**src/rtl/mod_exp_engine_if.sv**
```systemverilog
// mod_exp_engine_if: request/result bundle for the modular exponentiation engine.
interface mod_exp_engine_if #(parameter int BITS = 32);
   logic            start;
   logic [BITS-1:0] m;
   logic [BITS-1:0] e;
   logic [BITS-1:0] n;
   logic [BITS-1:0] r;
   logic            done;
   logic            busy;
   logic            err;
   modport master (output start, m, e, n, input r, done, busy, err);
   modport slave (input start, m, e, n, output r, done, busy, err);
endinterface

```
**src/rtl/mod_exp_engine.sv**
```systemverilog
// mod_exp_engine: (m^e) mod n by LSB-first square-and-multiply over a serial shift-add modmul.
module mod_exp_engine #(parameter int BITS = 32) (
   input logic             CLK,
   input logic             RESET,
   mod_exp_engine_if.slave bus
);
   localparam int W = BITS + 2;
   localparam int CW = $clog2(BITS);
   typedef enum logic [2:0] {IDLE, REDUCE, CHECK, MULT, SQUARE, DONE} state_t;
   state_t state_q, state_d;
   logic [BITS-1:0] n_q, n_d, esh_q, esh_d, base_q, base_d, acc_q, acc_d;
   logic [BITS-1:0] a_q, a_d, bsh_q, bsh_d, r_q, r_d, res;
   logic [W-1:0] p_q, p_d, nw, p2, p3, p4, step;
   logic [CW-1:0] cnt_q, cnt_d;
   logic done_q, done_d, err_q, err_d, last;
   // One interleaved modmul iteration; P stays below n, so BITS+2 bits never overflow.
   always_comb begin
      nw = {2'b00, n_q};
      p2 = p_q << 1;
      p3 = (p2 >= nw) ? p2 - nw : p2;
      p4 = p3 + (bsh_q[BITS-1] ? {2'b00, a_q} : '0);
      step = (p4 >= nw) ? p4 - nw : p4;
      res = step[BITS-1:0];
      last = cnt_q == CW'(BITS - 1);
   end
   always_comb begin
      state_d = state_q;
      n_d = n_q;
      esh_d = esh_q;
      base_d = base_q;
      acc_d = acc_q;
      a_d = a_q;
      bsh_d = bsh_q;
      p_d = p_q;
      cnt_d = cnt_q;
      r_d = r_q;
      done_d = done_q;
      err_d = err_q;
      case (state_q)
         IDLE, DONE: if (bus.start) begin
            n_d = bus.n;
            esh_d = bus.e;
            bsh_d = bus.m;
            a_d = BITS'(1);
            p_d = '0;
            cnt_d = '0;
            base_d = '0;
            acc_d = (bus.n == BITS'(1)) ? '0 : BITS'(1);
            r_d = '0;
            done_d = bus.n == '0;
            err_d = bus.n == '0;
            state_d = (bus.n == '0) ? DONE : REDUCE;
         end
         CHECK: if (esh_q == '0) begin
            r_d = acc_q;
            done_d = 1'b1;
            state_d = DONE;
         end else begin
            p_d = '0;
            cnt_d = '0;
            a_d = esh_q[0] ? acc_q : base_q;
            bsh_d = base_q;
            state_d = esh_q[0] ? MULT : SQUARE;
         end
         default: begin
            p_d = step;
            bsh_d = bsh_q << 1;
            cnt_d = cnt_q + CW'(1);
            if (last) begin
               if (state_q == REDUCE) begin
                  base_d = res;
                  state_d = CHECK;
               end else if (state_q == SQUARE) begin
                  base_d = res;
                  esh_d = esh_q >> 1;
                  state_d = CHECK;
               end else begin
                  acc_d = res;
                  // No exponent bits left above this one: the multiply just done is the last.
                  if (esh_q[BITS-1:1] == '0) begin
                     r_d = res;
                     done_d = 1'b1;
                     state_d = DONE;
                  end else begin
                     p_d = '0;
                     cnt_d = '0;
                     a_d = base_q;
                     bsh_d = base_q;
                     state_d = SQUARE;
                  end
               end
            end
         end
      endcase
   end
   always_ff @(posedge CLK) begin
      if (RESET) begin
         state_q <= IDLE;
         n_q <= '0;
         esh_q <= '0;
         base_q <= '0;
         acc_q <= '0;
         a_q <= '0;
         bsh_q <= '0;
         p_q <= '0;
         cnt_q <= '0;
         r_q <= '0;
         done_q <= 1'b0;
         err_q <= 1'b0;
      end else begin
         state_q <= state_d;
         n_q <= n_d;
         esh_q <= esh_d;
         base_q <= base_d;
         acc_q <= acc_d;
         a_q <= a_d;
         bsh_q <= bsh_d;
         p_q <= p_d;
         cnt_q <= cnt_d;
         r_q <= r_d;
         done_q <= done_d;
         err_q <= err_d;
      end
   end
   assign bus.r = r_q;
   assign bus.done = done_q;
   assign bus.err = err_q;
   assign bus.busy = state_q inside {REDUCE, CHECK, MULT, SQUARE};
endmodule

```
**src/flat_wrapper.sv**
```systemverilog
// flat-port wrapper written by rule: the top's interface ports become plain ports
module mod_exp_engine_flat 
#(parameter int BITS = 32)
  (CLK, RESET, bus_start, bus_m, bus_e, bus_n, bus_r, bus_done, bus_busy, bus_err);
  mod_exp_engine_if #(.BITS(BITS)) bus_i ();
  input logic CLK;
  input logic RESET;
  input wire logic [$bits(bus_i.start)-1:0] bus_start;
  input wire logic [$bits(bus_i.m)-1:0] bus_m;
  input wire logic [$bits(bus_i.e)-1:0] bus_e;
  input wire logic [$bits(bus_i.n)-1:0] bus_n;
  output wire logic [$bits(bus_i.r)-1:0] bus_r;
  output wire logic [$bits(bus_i.done)-1:0] bus_done;
  output wire logic [$bits(bus_i.busy)-1:0] bus_busy;
  output wire logic [$bits(bus_i.err)-1:0] bus_err;
  assign bus_i.start = bus_start;
  assign bus_i.m = bus_m;
  assign bus_i.e = bus_e;
  assign bus_i.n = bus_n;
  assign bus_r = bus_i.r;
  assign bus_done = bus_i.done;
  assign bus_busy = bus_i.busy;
  assign bus_err = bus_i.err;
  mod_exp_engine #(.BITS(BITS)) u_core (.CLK(CLK), .RESET(RESET), .bus(bus_i));
endmodule
```
**config.mk**
```make
export PLATFORM = ihp-sg13g2
export DESIGN_NAME = mod_exp_engine_flat
export DESIGN_NICKNAME = d
export VERILOG_FILES = /design/src/rtl/mod_exp_engine_if.sv /design/src/rtl/mod_exp_engine.sv /design/src/flat_wrapper.sv
export SDC_FILE = /design/constraint.sdc
export NUM_CORES = 1
export LEC_CHECK = 0
export BUFFER_PORTS_ARGS = -buffer_cell sg13g2_buf_2
export CAP_MARGIN = 10
export CORE_MARGIN = 24
export CORE_UTILIZATION = 55
export DETAILED_ROUTE_END_ITERATION = 7
export PLACE_DENSITY = 0.79
export SETUP_SLACK_MARGIN = 0.2
export SYNTH_ARGS = -nofsm -noshare
export SYNTH_HDL_FRONTEND = slang
export SYNTH_SLANG_ARGS = --single-unit
```
**constraint.sdc**
```tcl
create_clock -name CLK -period 7.3 [get_ports CLK]
set_input_delay 1.46 -clock CLK [delete_from_list [all_inputs] [get_ports CLK]]
set_output_delay 1.46 -clock CLK [all_outputs]
set_load 0.1 [all_outputs]
```
## Yosys cells after proc, flatten, opt, wreduce, memory -nomap -nowiden

Index checks and enable logic that the tools add are counted.

| cells by class | value |
|---|---|
| equal/unequal tests | 15 |
| $add $sub $neg | 4 |
| reduce and logical (&&, ||, !) cells | 19 |
| bitwise gates (word level) | 1 |
| multiplexer cells | 70 |
| order comparisons | 2 |

Operator list:

| operator | count |
|---|---|
| two-way mux 32 bit | 31 |
| case mux 32 bit (2 select lines) | 6 |
| two-way mux 33 bit | 7 |
| >= comparator 34 x 32 -> 1 bit | 2 |
| case mux 33 bit (2 select lines) | 1 |
| zero test 32 bit | 2 |
| adder 34 x 32 -> 34 bit | 1 |
| two-way mux 34 bit | 1 |
| subtractor 34 x 32 -> 34 bit | 1 |
| subtractor 33 x 32 -> 33 bit | 1 |
| equality test 32 x 1 -> 1 bit, second input constant | 1 |
| zero test 31 bit | 1 |
| two-way mux 5 bit | 6 |
| two-way mux 3 bit | 7 |
| AND reduction 6 bit | 2 |
| case mux 5 bit (2 select lines) | 1 |
| AND reduction 5 bit | 2 |
| nonzero test 3 bit | 3 |
| two-way mux 1 bit | 8 |
| != test 2 bit, second input constant | 4 |
| equality test 3 x 2 -> 1 bit, second input constant | 2 |
| equality test 3 bit, second input constant | 2 |
| != test 3 bit, second input constant | 2 |
| case mux 3 bit (2 select lines) | 1 |
| other kinds (13) | 16 |

| storage, ports and cells | value |
|---|---|
| register bits after elaboration | 267 |
| bits of input ports | 99 |

## Longest topological paths before layout

Gate-level depths: netlist of run 1.

| logic depth | value |
|---|---|
| word-level depth | 10 |
| depth in mapped cells | 45 |

## Worst setup path after synthesis of run 1

OpenSTA, ideal clock, no wires.

| path | value |
|---|---|
| kind | register to register |
| from | reg u_core.p_q[4] |
| to | reg u_core.acc_q[1] |
| cell stages (with the launch flop) | 40 |
| path slack | 2.266 ns |
| data required time | 7.181 ns |
| arrival | 4.915 ns |
| buffers on the path | 11 |
| cells stage by stage | dfrbpq_1 > buf_8 > nor2b_2 > o21ai_1 > buf_2 > nor4_2 > a21o_1 > buf_8 > a21o_1 > buf_4 > nor3_1 > buf_4 > nor4_2 > xor2_1 > a21oi_1 > or4_1 > nor4_2 > a221oi_1 > (+4 left out) > nand4_1 > buf_1 > mux2_1 > nor4_1 > a221oi_1 > a221oi_1 > nand3_1 > a221oi_1 > or2_1 > buf_8 > a221oi_1 > buf_4 > a21oi_2 > buf_8 > nor3_2 > nor4_2 > mux2_1 > a21o_1 |

| on the way | value |
|---|---|
| word-level cells in the longest chain between the ends | 9 |

Ends and longest elaborated chain:

| element | RTL line | RTL |
|---|---|---|
| start: declaration | mod_exp_engine.sv:13 | `logic [W-1:0] p_q, p_d, nw, p2, p3, p4, step;` |
| start signal: assignment | mod_exp_engine.sv:118 | `p_q <= p_d;` |
| subtractor 34 x 32 -> 34 bit / >= comparator 34 x 32 -> 1 bit (equally long branches) | mod_exp_engine.sv:20 | `p3 = (p2 >= nw) ? p2 - nw : p2;` |
| two-way mux 34 bit (*) | mod_exp_engine.sv:20 |  |
| adder 34 x 32 -> 34 bit (*) | mod_exp_engine.sv:21 | `p4 = p3 + (bsh_q[BITS-1] ? {2'b00, a_q} : '0);` |
| >= comparator 34 x 32 -> 1 bit / subtractor 33 x 32 -> 33 bit (equally long branches) | mod_exp_engine.sv:22 | `step = (p4 >= nw) ? p4 - nw : p4;` |
| two-way mux 33 bit (*) | mod_exp_engine.sv:22 |  |
| two-way mux 32 bit (*) | mod_exp_engine.sv:73 | `end else if (state_q == SQUARE) begin` |
| two-way mux 32 bit (*) | mod_exp_engine.sv:70 | `if (state_q == REDUCE) begin` |
| two-way mux 32 bit (*) | mod_exp_engine.sv:69 | `if (last) begin` |
| case mux 32 bit (2 select lines) (*) | mod_exp_engine.sv:39 | `case (state_q)` |
| end signal: assignment | mod_exp_engine.sv:102 | `acc_q <= '0;` |
| end signal: assignment | mod_exp_engine.sv:115 | `acc_q <= acc_d;` |
| end: declaration | mod_exp_engine.sv:11 | `logic [BITS-1:0] n_q, n_d, esh_q, esh_d, base_q, base_d, acc_q, acc_d;` |

Every way passes the cells marked *; elsewhere a longest branch is shown, timed or not. The select of a mux whose other input is x is not followed.
A chain may end at the register's enable or synchronous reset.

## Worst setup path in the final report of run 1

| path | value |
|---|---|
| from | reg u_core.p_q[4] |
| to | reg u_core.r_q[23], in the netlist u_core.bus.r[23] |

| on the way | value |
|---|---|
| word-level cells in the longest chain between the ends | 10 |

Ends and longest elaborated chain:

| element | RTL line | RTL |
|---|---|---|
| subtractor 34 x 32 -> 34 bit / >= comparator 34 x 32 -> 1 bit (equally long branches) | mod_exp_engine.sv:20 |  |
| two-way mux 34 bit (*) | mod_exp_engine.sv:20 |  |
| adder 34 x 32 -> 34 bit (*) | mod_exp_engine.sv:21 |  |
| subtractor 33 x 32 -> 33 bit / >= comparator 34 x 32 -> 1 bit (equally long branches) | mod_exp_engine.sv:22 |  |
| two-way mux 33 bit (*) | mod_exp_engine.sv:22 |  |
| two-way mux 32 bit (*) | mod_exp_engine.sv:80 | `if (esh_q[BITS-1:1] == '0) begin` |
| two-way mux 32 bit (*) | mod_exp_engine.sv:73 |  |
| two-way mux 32 bit (*) | mod_exp_engine.sv:70 |  |
| two-way mux 32 bit (*) | mod_exp_engine.sv:69 |  |
| case mux 32 bit (2 select lines) (*) | mod_exp_engine.sv:39 |  |
| end signal: assignment | mod_exp_engine.sv:120 | `r_q <= r_d;` |
| end: declaration | mod_exp_engine.sv:12 | `logic [BITS-1:0] a_q, a_d, bsh_q, bsh_d, r_q, r_d, res;` |

Marked as above.

==> results.ini, run 1 <==
[grt]
grt-busiest-layer = Metal2
grt_use_total_pct = 12.1
overflow = 0
antenna_found_initial = 0
grt_pass1_vias = 21200
use_metal4_pct = 0.932
grt_max_degree = 9
grt_pass1_wl_um = 144000
grtUsagemetal2_pct = 29.2
grt_util_metal3_pct = 19.4

[floorplan]
core_area_um2 = 69400
tapcell.inserted = 0
die-area_um2 = 98800
num_rows = 69
chipHeight_um = 314
start_util_pct = 56.3
pin_count = 134
die_x_um = 314

[synth]
synth_cells = 2935
synth_seq_area_share_pct = 33.5
netlist_area_um2 = 39000
synth_flop_cell = dfrbpq_1
yosysTopAreaCellShare_pct = 33.5
ys_seq_elements = 267
yosys-top-cells-area = dfrbpq_1, nor2_1, a221oi_1, a21oi_1, nand2_1
syn_avg_cell_area_um2 = 13.3
synth_top_area_cell = dfrbpq_1
yosysWarnings = 1
netlist-cell-type-count = 39

[cts]
cts_tree = built
cts_buffer_depth = 3
cts_max_level = 3
cts_root_buf = buf_8
clock-sinks = 267
cts_buffers = 43
clk_pin_slew_ps = 30
clk_latency_ps = 320

[timing]
worst_pin_slew_ps = 886
hold_viol = 0
drv_fanout = 0
slew_headroom_pct = 64.7
timing.final.crit_period_ps = 6660
rsz0062_at_grt = false
setup_viol = 0
max_freq_ghz = 0.150
slew_violations = 0
min_period_over_period_pct = 91.2
skew_ps = 19.7
totalNegativeSetupSlack_ps = 0
whs_ps = 303

[finish]
final_nets = 3364
syn2layout_area_growth_pct = 10.1
regArea_um2 = 13100
fillers = 3683
multi_input_area_um2 = 22100
final_cell_mix = nor2_1, nand2_1, dfrbpq_1, tiehi, buf_1
drive_gt1_share_pct = 7.74
diodes = 0
final_common_cell = nor2_1

[worst_hold_path]
hold_path.class = flip-flop to flip-flop
hold_depth = 2

[status]
status = finished, final reports clean

[setup_path]
worstSetupPathType = flip-flop to flip-flop
max_stage_delay_ps = 350
cp_slowest_cell = nor4_2
crit_fanout = 8
startpoint_type = flip-flop
critPathCaptureType = flip-flop
cp.arrival_ps = 6830
worstPathRequired_ps = 7470
rr_worst_depth = 35

[placement]
dp.final_hpwl_um = 76200
globalplace.congestion = 0.559
io_buffers = 133

[detailed_routing]
wl_metal2_um = 44500
avgViaCountPerCell = 6.89
metal3_length_um = 42300
dr_wl_metal4_um = 7980
ant_nets = 0
route.detailed.drc = 0
firstDrtPassIters = 5
wl_per_cell_um = 29.1
routed-via-count = 22500
wl_um = 95000
detail_route.iter0.violations = 1914

[flow_run]
maxCapViolations = 0

[metal layers]
metal	vias to the layer above	share of wire, %
Metal1	10900	-
Metal4	19	8.4
Metal5	-	0.28
Metal3	1263	44
Metal2	10400	47
[per-stage QoR]
stage               worst slack, ps  util [%]  area (um^2)  cells
floorplan                      2270         -        41000   3201
global placement                640      58.7        40700   3200
detailed placement              470      58.7        40700   3200
CTS                             375      61.7        42800   3250
global route                    231      61.9        43000   3270
finish                          645      61.9        43000   3270
[worst max-delay path: cells and delay by family, from the launching register on]
kind            cells  cell delay (ps)
buf+inv             7             1000
compound gates     18             3070
simple gates        8             1590
flops               1              250
xor+xnor            2              590
[synth_stat cells, types with 20 or more instances]
cell,instances
nand4_1,45
nor3_1,102
xor2_1,31
inv_1,110
a22oi_1,147
buf_1,280
a221oi_1,156
buf_2,59
nor2b_1,48
nand3_1,69
dfrbpq_1,267
nor2_1,315
and2_1,70
a21oi_2,24
nand2b_1,63
o21ai_1,160
mux2_1,20
nor4_1,49
nand3b_1,20
nand2_1,284
a21o_1,57
and3_1,22
or2_1,37
xnor2_1,135
buf_4,27
a21oi_1,244
or3_1,22
[cell type report]
cell class	count	share of cell area (%)
clock buffers	50	4.82
flip-flops and latches	267	30.4
repair buffers	397	7.33
inverters	111	1.41
multi-input cells	2178	51.5
tie cells	267	4.51
[path summary, 6_finish.rpt]
kind | slack [ps] | startpoint | to
max | 640 | u_core.p_q[4]$_SDFFE_PP0P_ | u_core.bus.r[23]$_SDFFE_PP0P_
min reg2reg | 300 | u_core.n_q[25]$_SDFFE_PP0P_ | u_core.n_q[25]$_SDFFE_PP0P_
max reg2reg | 640 | u_core.p_q[4]$_SDFFE_PP0P_ | u_core.bus.r[23]$_SDFFE_PP0P_
min | 300 | u_core.n_q[25]$_SDFFE_PP0P_ | u_core.n_q[25]$_SDFFE_PP0P_
[cells by family after synthesis]
group,synth area share [%]
and+or+nand+nor,27.2
muxes,1.13
xor gates and xnor gates,6.18
DFF,33.5
buffers and inverters,9.86
AOI/OAI and AO/OA,22.1
other,0.0186
[timing repair]
action	4_1_cts	5_1_grt
resized for setup	0	4
setup buffers	0	20
hold endpoints to repair	0	0
endpoints found under the setup margin	0	118
hold buffers	0	0
[state kept, by name (all words and copies together), names as in the netlist]
signal / cells
u_core.bus.r: 32
u_core.n_q: 32
u_core.cnt_q: 5
u_core.esh_q: 32
u_core.p_q: 33
u_core.bus.done: 1
u_core.bsh_q: 32
u_core.bus.err: 1
u_core.base_q: 32
u_core.a_q: 32
u_core.acc_q: 32
u_core.state_q: 3
Power of run 1 is not shown: default switching activity piles up to over one toggle a cycle in this logic, so the estimate is an artifact.
==> run 2, diff against run 1 <==
- GPL_ROUTABILITY_DRIVEN: not set -> 0
- GPL_TIMING_DRIVEN: not set -> 0
- PLACE_DENSITY: 0.79 -> 0.85
==> run 2 against run 1 <==
  * Count of clock-buffer cells in the layout unchanged
  * Fmax is 1.9% lower
  * Final cell count is 10% higher
  * Wire length grew 15%
  * Via count is 7.6% higher
  * Worst setup slack worse by 130 ps
  * Utilization up 4.3 points
  * Highest routed layer unchanged
==> results.ini, run 2 (synthesized netlist as in run 1, its figures left out) <==
[cts]
cts_root_buf = buf_8
holdBufCountCts = 0
clk_pin_slew_ps = 30
cts_buffer_depth = 3
cts_tree = built
clk_latency_ps = 320
cts_buffers = 43
cts_max_level = 3
clock-sinks = 267

[status]
status = finished, final reports clean

[timing]
slew_violations = 0
slew_headroom_pct = 82.1
hold_viol = 0
rsz0062_at_grt = false
worst_pin_slew_ps = 450
whs_ps = 298
timing.final.crit_period_ps = 6780
max_freq_ghz = 0.147
min_period_over_period_pct = 92.9
drv_fanout = 0
skew_ps = 12.8
setup_viol = 0

[detailed_routing]
detail_route.iter0.violations = 2371
route.detailed.drc = 0
firstDrtPassIters = 5
ant_nets = 0
wl_um = 109000
wl_metal2_um = 47500
routed-via-count = 24200
wl_per_cell_um = 30.3
avgViaCountPerCell = 6.73
dr_wl_metal4_um = 13900
metal3_length_um = 46900

[finish]
fillers = 3548
diodes = 0
syn2layout_area_growth_pct = 17.7
largest_reg_flops = 33
final_nets = 3696
drive_gt1_share_pct = 10.0
fin_area_um2 = 45900
final_common_cell = buf_1
top_register = u_core.p_q
final_cell_mix = buf_1, nor2_1, nand2_1

[setup_path]
rr_worst_depth = 46
reg2reg_slack_ps = 520
worstPathRequired_ps = 7480
startpoint_type = flip-flop
max_stage_delay_ps = 320
crit_fanout = 8
cp.arrival_ps = 6970
reg2reg_to = u_core.bus.r[12]$_SDFFE_PP0P_
timing.rr.start = u_core.n_q[30]$_SDFFE_PP0P_
cp_slowest_cell = a221oi_1
cpMostUsedCell = a221oi_1
worstSetupPathType = flip-flop to flip-flop
critPathCaptureType = flip-flop

[grt]
grt_pass1_wl_um = 161000
grt_max_degree = 9
grt_use_total_pct = 14.0
grt_pass1_vias = 22600
antenna_found_initial = 0
overflow = 0

[worst_hold_path]
hold_path.class = flip-flop to flip-flop
min_from = u_core.bsh_q[24]$_SDFFE_PP0P_
hold_depth = 2
holdPathEnd = u_core.bsh_q[24]$_SDFFE_PP0P_

[floorplan]
tapcell.inserted = 0
die_x_um = 314
num_rows = 69
start_util_pct = 56.3
die-area_um2 = 98800
core_area_um2 = 69400
pin_count = 134
chipHeight_um = 314

[placement]
io_buffers = 132
post_dp_cell_area_um2 = 43500
dp.final_hpwl_um = 89000

[flow_run]
maxCapViolations = 0

## run 2: worst max path at each step
| stage | slack, ps | from | end | cells after the start |
|---|---|---|---|---|
| after floorplan | 2270 | u_core.p_q[4]$_SDFFE_PP0P_ | u_core.acc_q[1]$_SDFFE_PP0P_ | 39 |
| after global placement | 1030 | u_core.n_q[24]$_SDFFE_PP0P_ | u_core.bus.r[12]$_SDFFE_PP0P_ | 39 |
| after detailed placement | -50 | u_core.p_q[5]$_SDFFE_PP0P_ | u_core.bus.r[12]$_SDFFE_PP0P_ | 43 |
| after CTS | 210 | u_core.p_q[5]$_SDFFE_PP0P_ | u_core.bus.r[12]$_SDFFE_PP0P_ | 42 |
| after global routing | 190 | u_core.p_q[7]$_SDFFE_PP0P_ | u_core.bus.r[12]$_SDFFE_PP0P_ | 45 |
| final | 520 | u_core.n_q[30]$_SDFFE_PP0P_ | u_core.bus.r[12]$_SDFFE_PP0P_ | 46 |
## run 2: layout make-up
type / count / area [um^2] / share of cell area, %
multi-input cells: 2178 / 22100 / 48.1
flip-flops and latches: 267 / 13100 / 28.5
plain buffers: 378 / 3240 / 7.06
repair buffers: 351 / 2880 / 6.27
clock buffers: 50 / 2070 / 4.51
tie cells: 267 / 1940 / 4.22
inverters: 111 / 606 / 1.32
## run 2: critical path, delay by kind of cell, from the launching register on
family                    cells  cell delay, ps
DFF                           1             170
AOI/OAI and AO/OA            15            2250
buffers and inverters        18            2330
xor gates and xnor gates      3             500
and+or+nand+nor              10            1390
## run 2: layer usage
layer,part of all wire (%),track usage [%],vias up
Metal4,13,2.81,68
Metal3,43,21.7,1640
Metal1,-,-,11500
Metal5,0.59,0.0903,-
Metal2,44,32.7,11000
## run 2: through the flow
step	setup slack [ps]	TNS [ps]	util (%)	instances
floorplan	2270	0	-	3201
global placement	1030	0	60.8	3333
detailed placement	-54.2	-65.9	62.7	3521
CTS	206	0	65.8	3573
global route	186	0	66.2	3602
finish	516	0	66.2	3602
## run 2: repair_timing
item                                    CTS  global route
pin swaps                                 2            17
endpoints found under the setup margin   27           105
setup buffers                             2            29
resized for setup                         2            12
Power of run 2 is left out for the same reason.
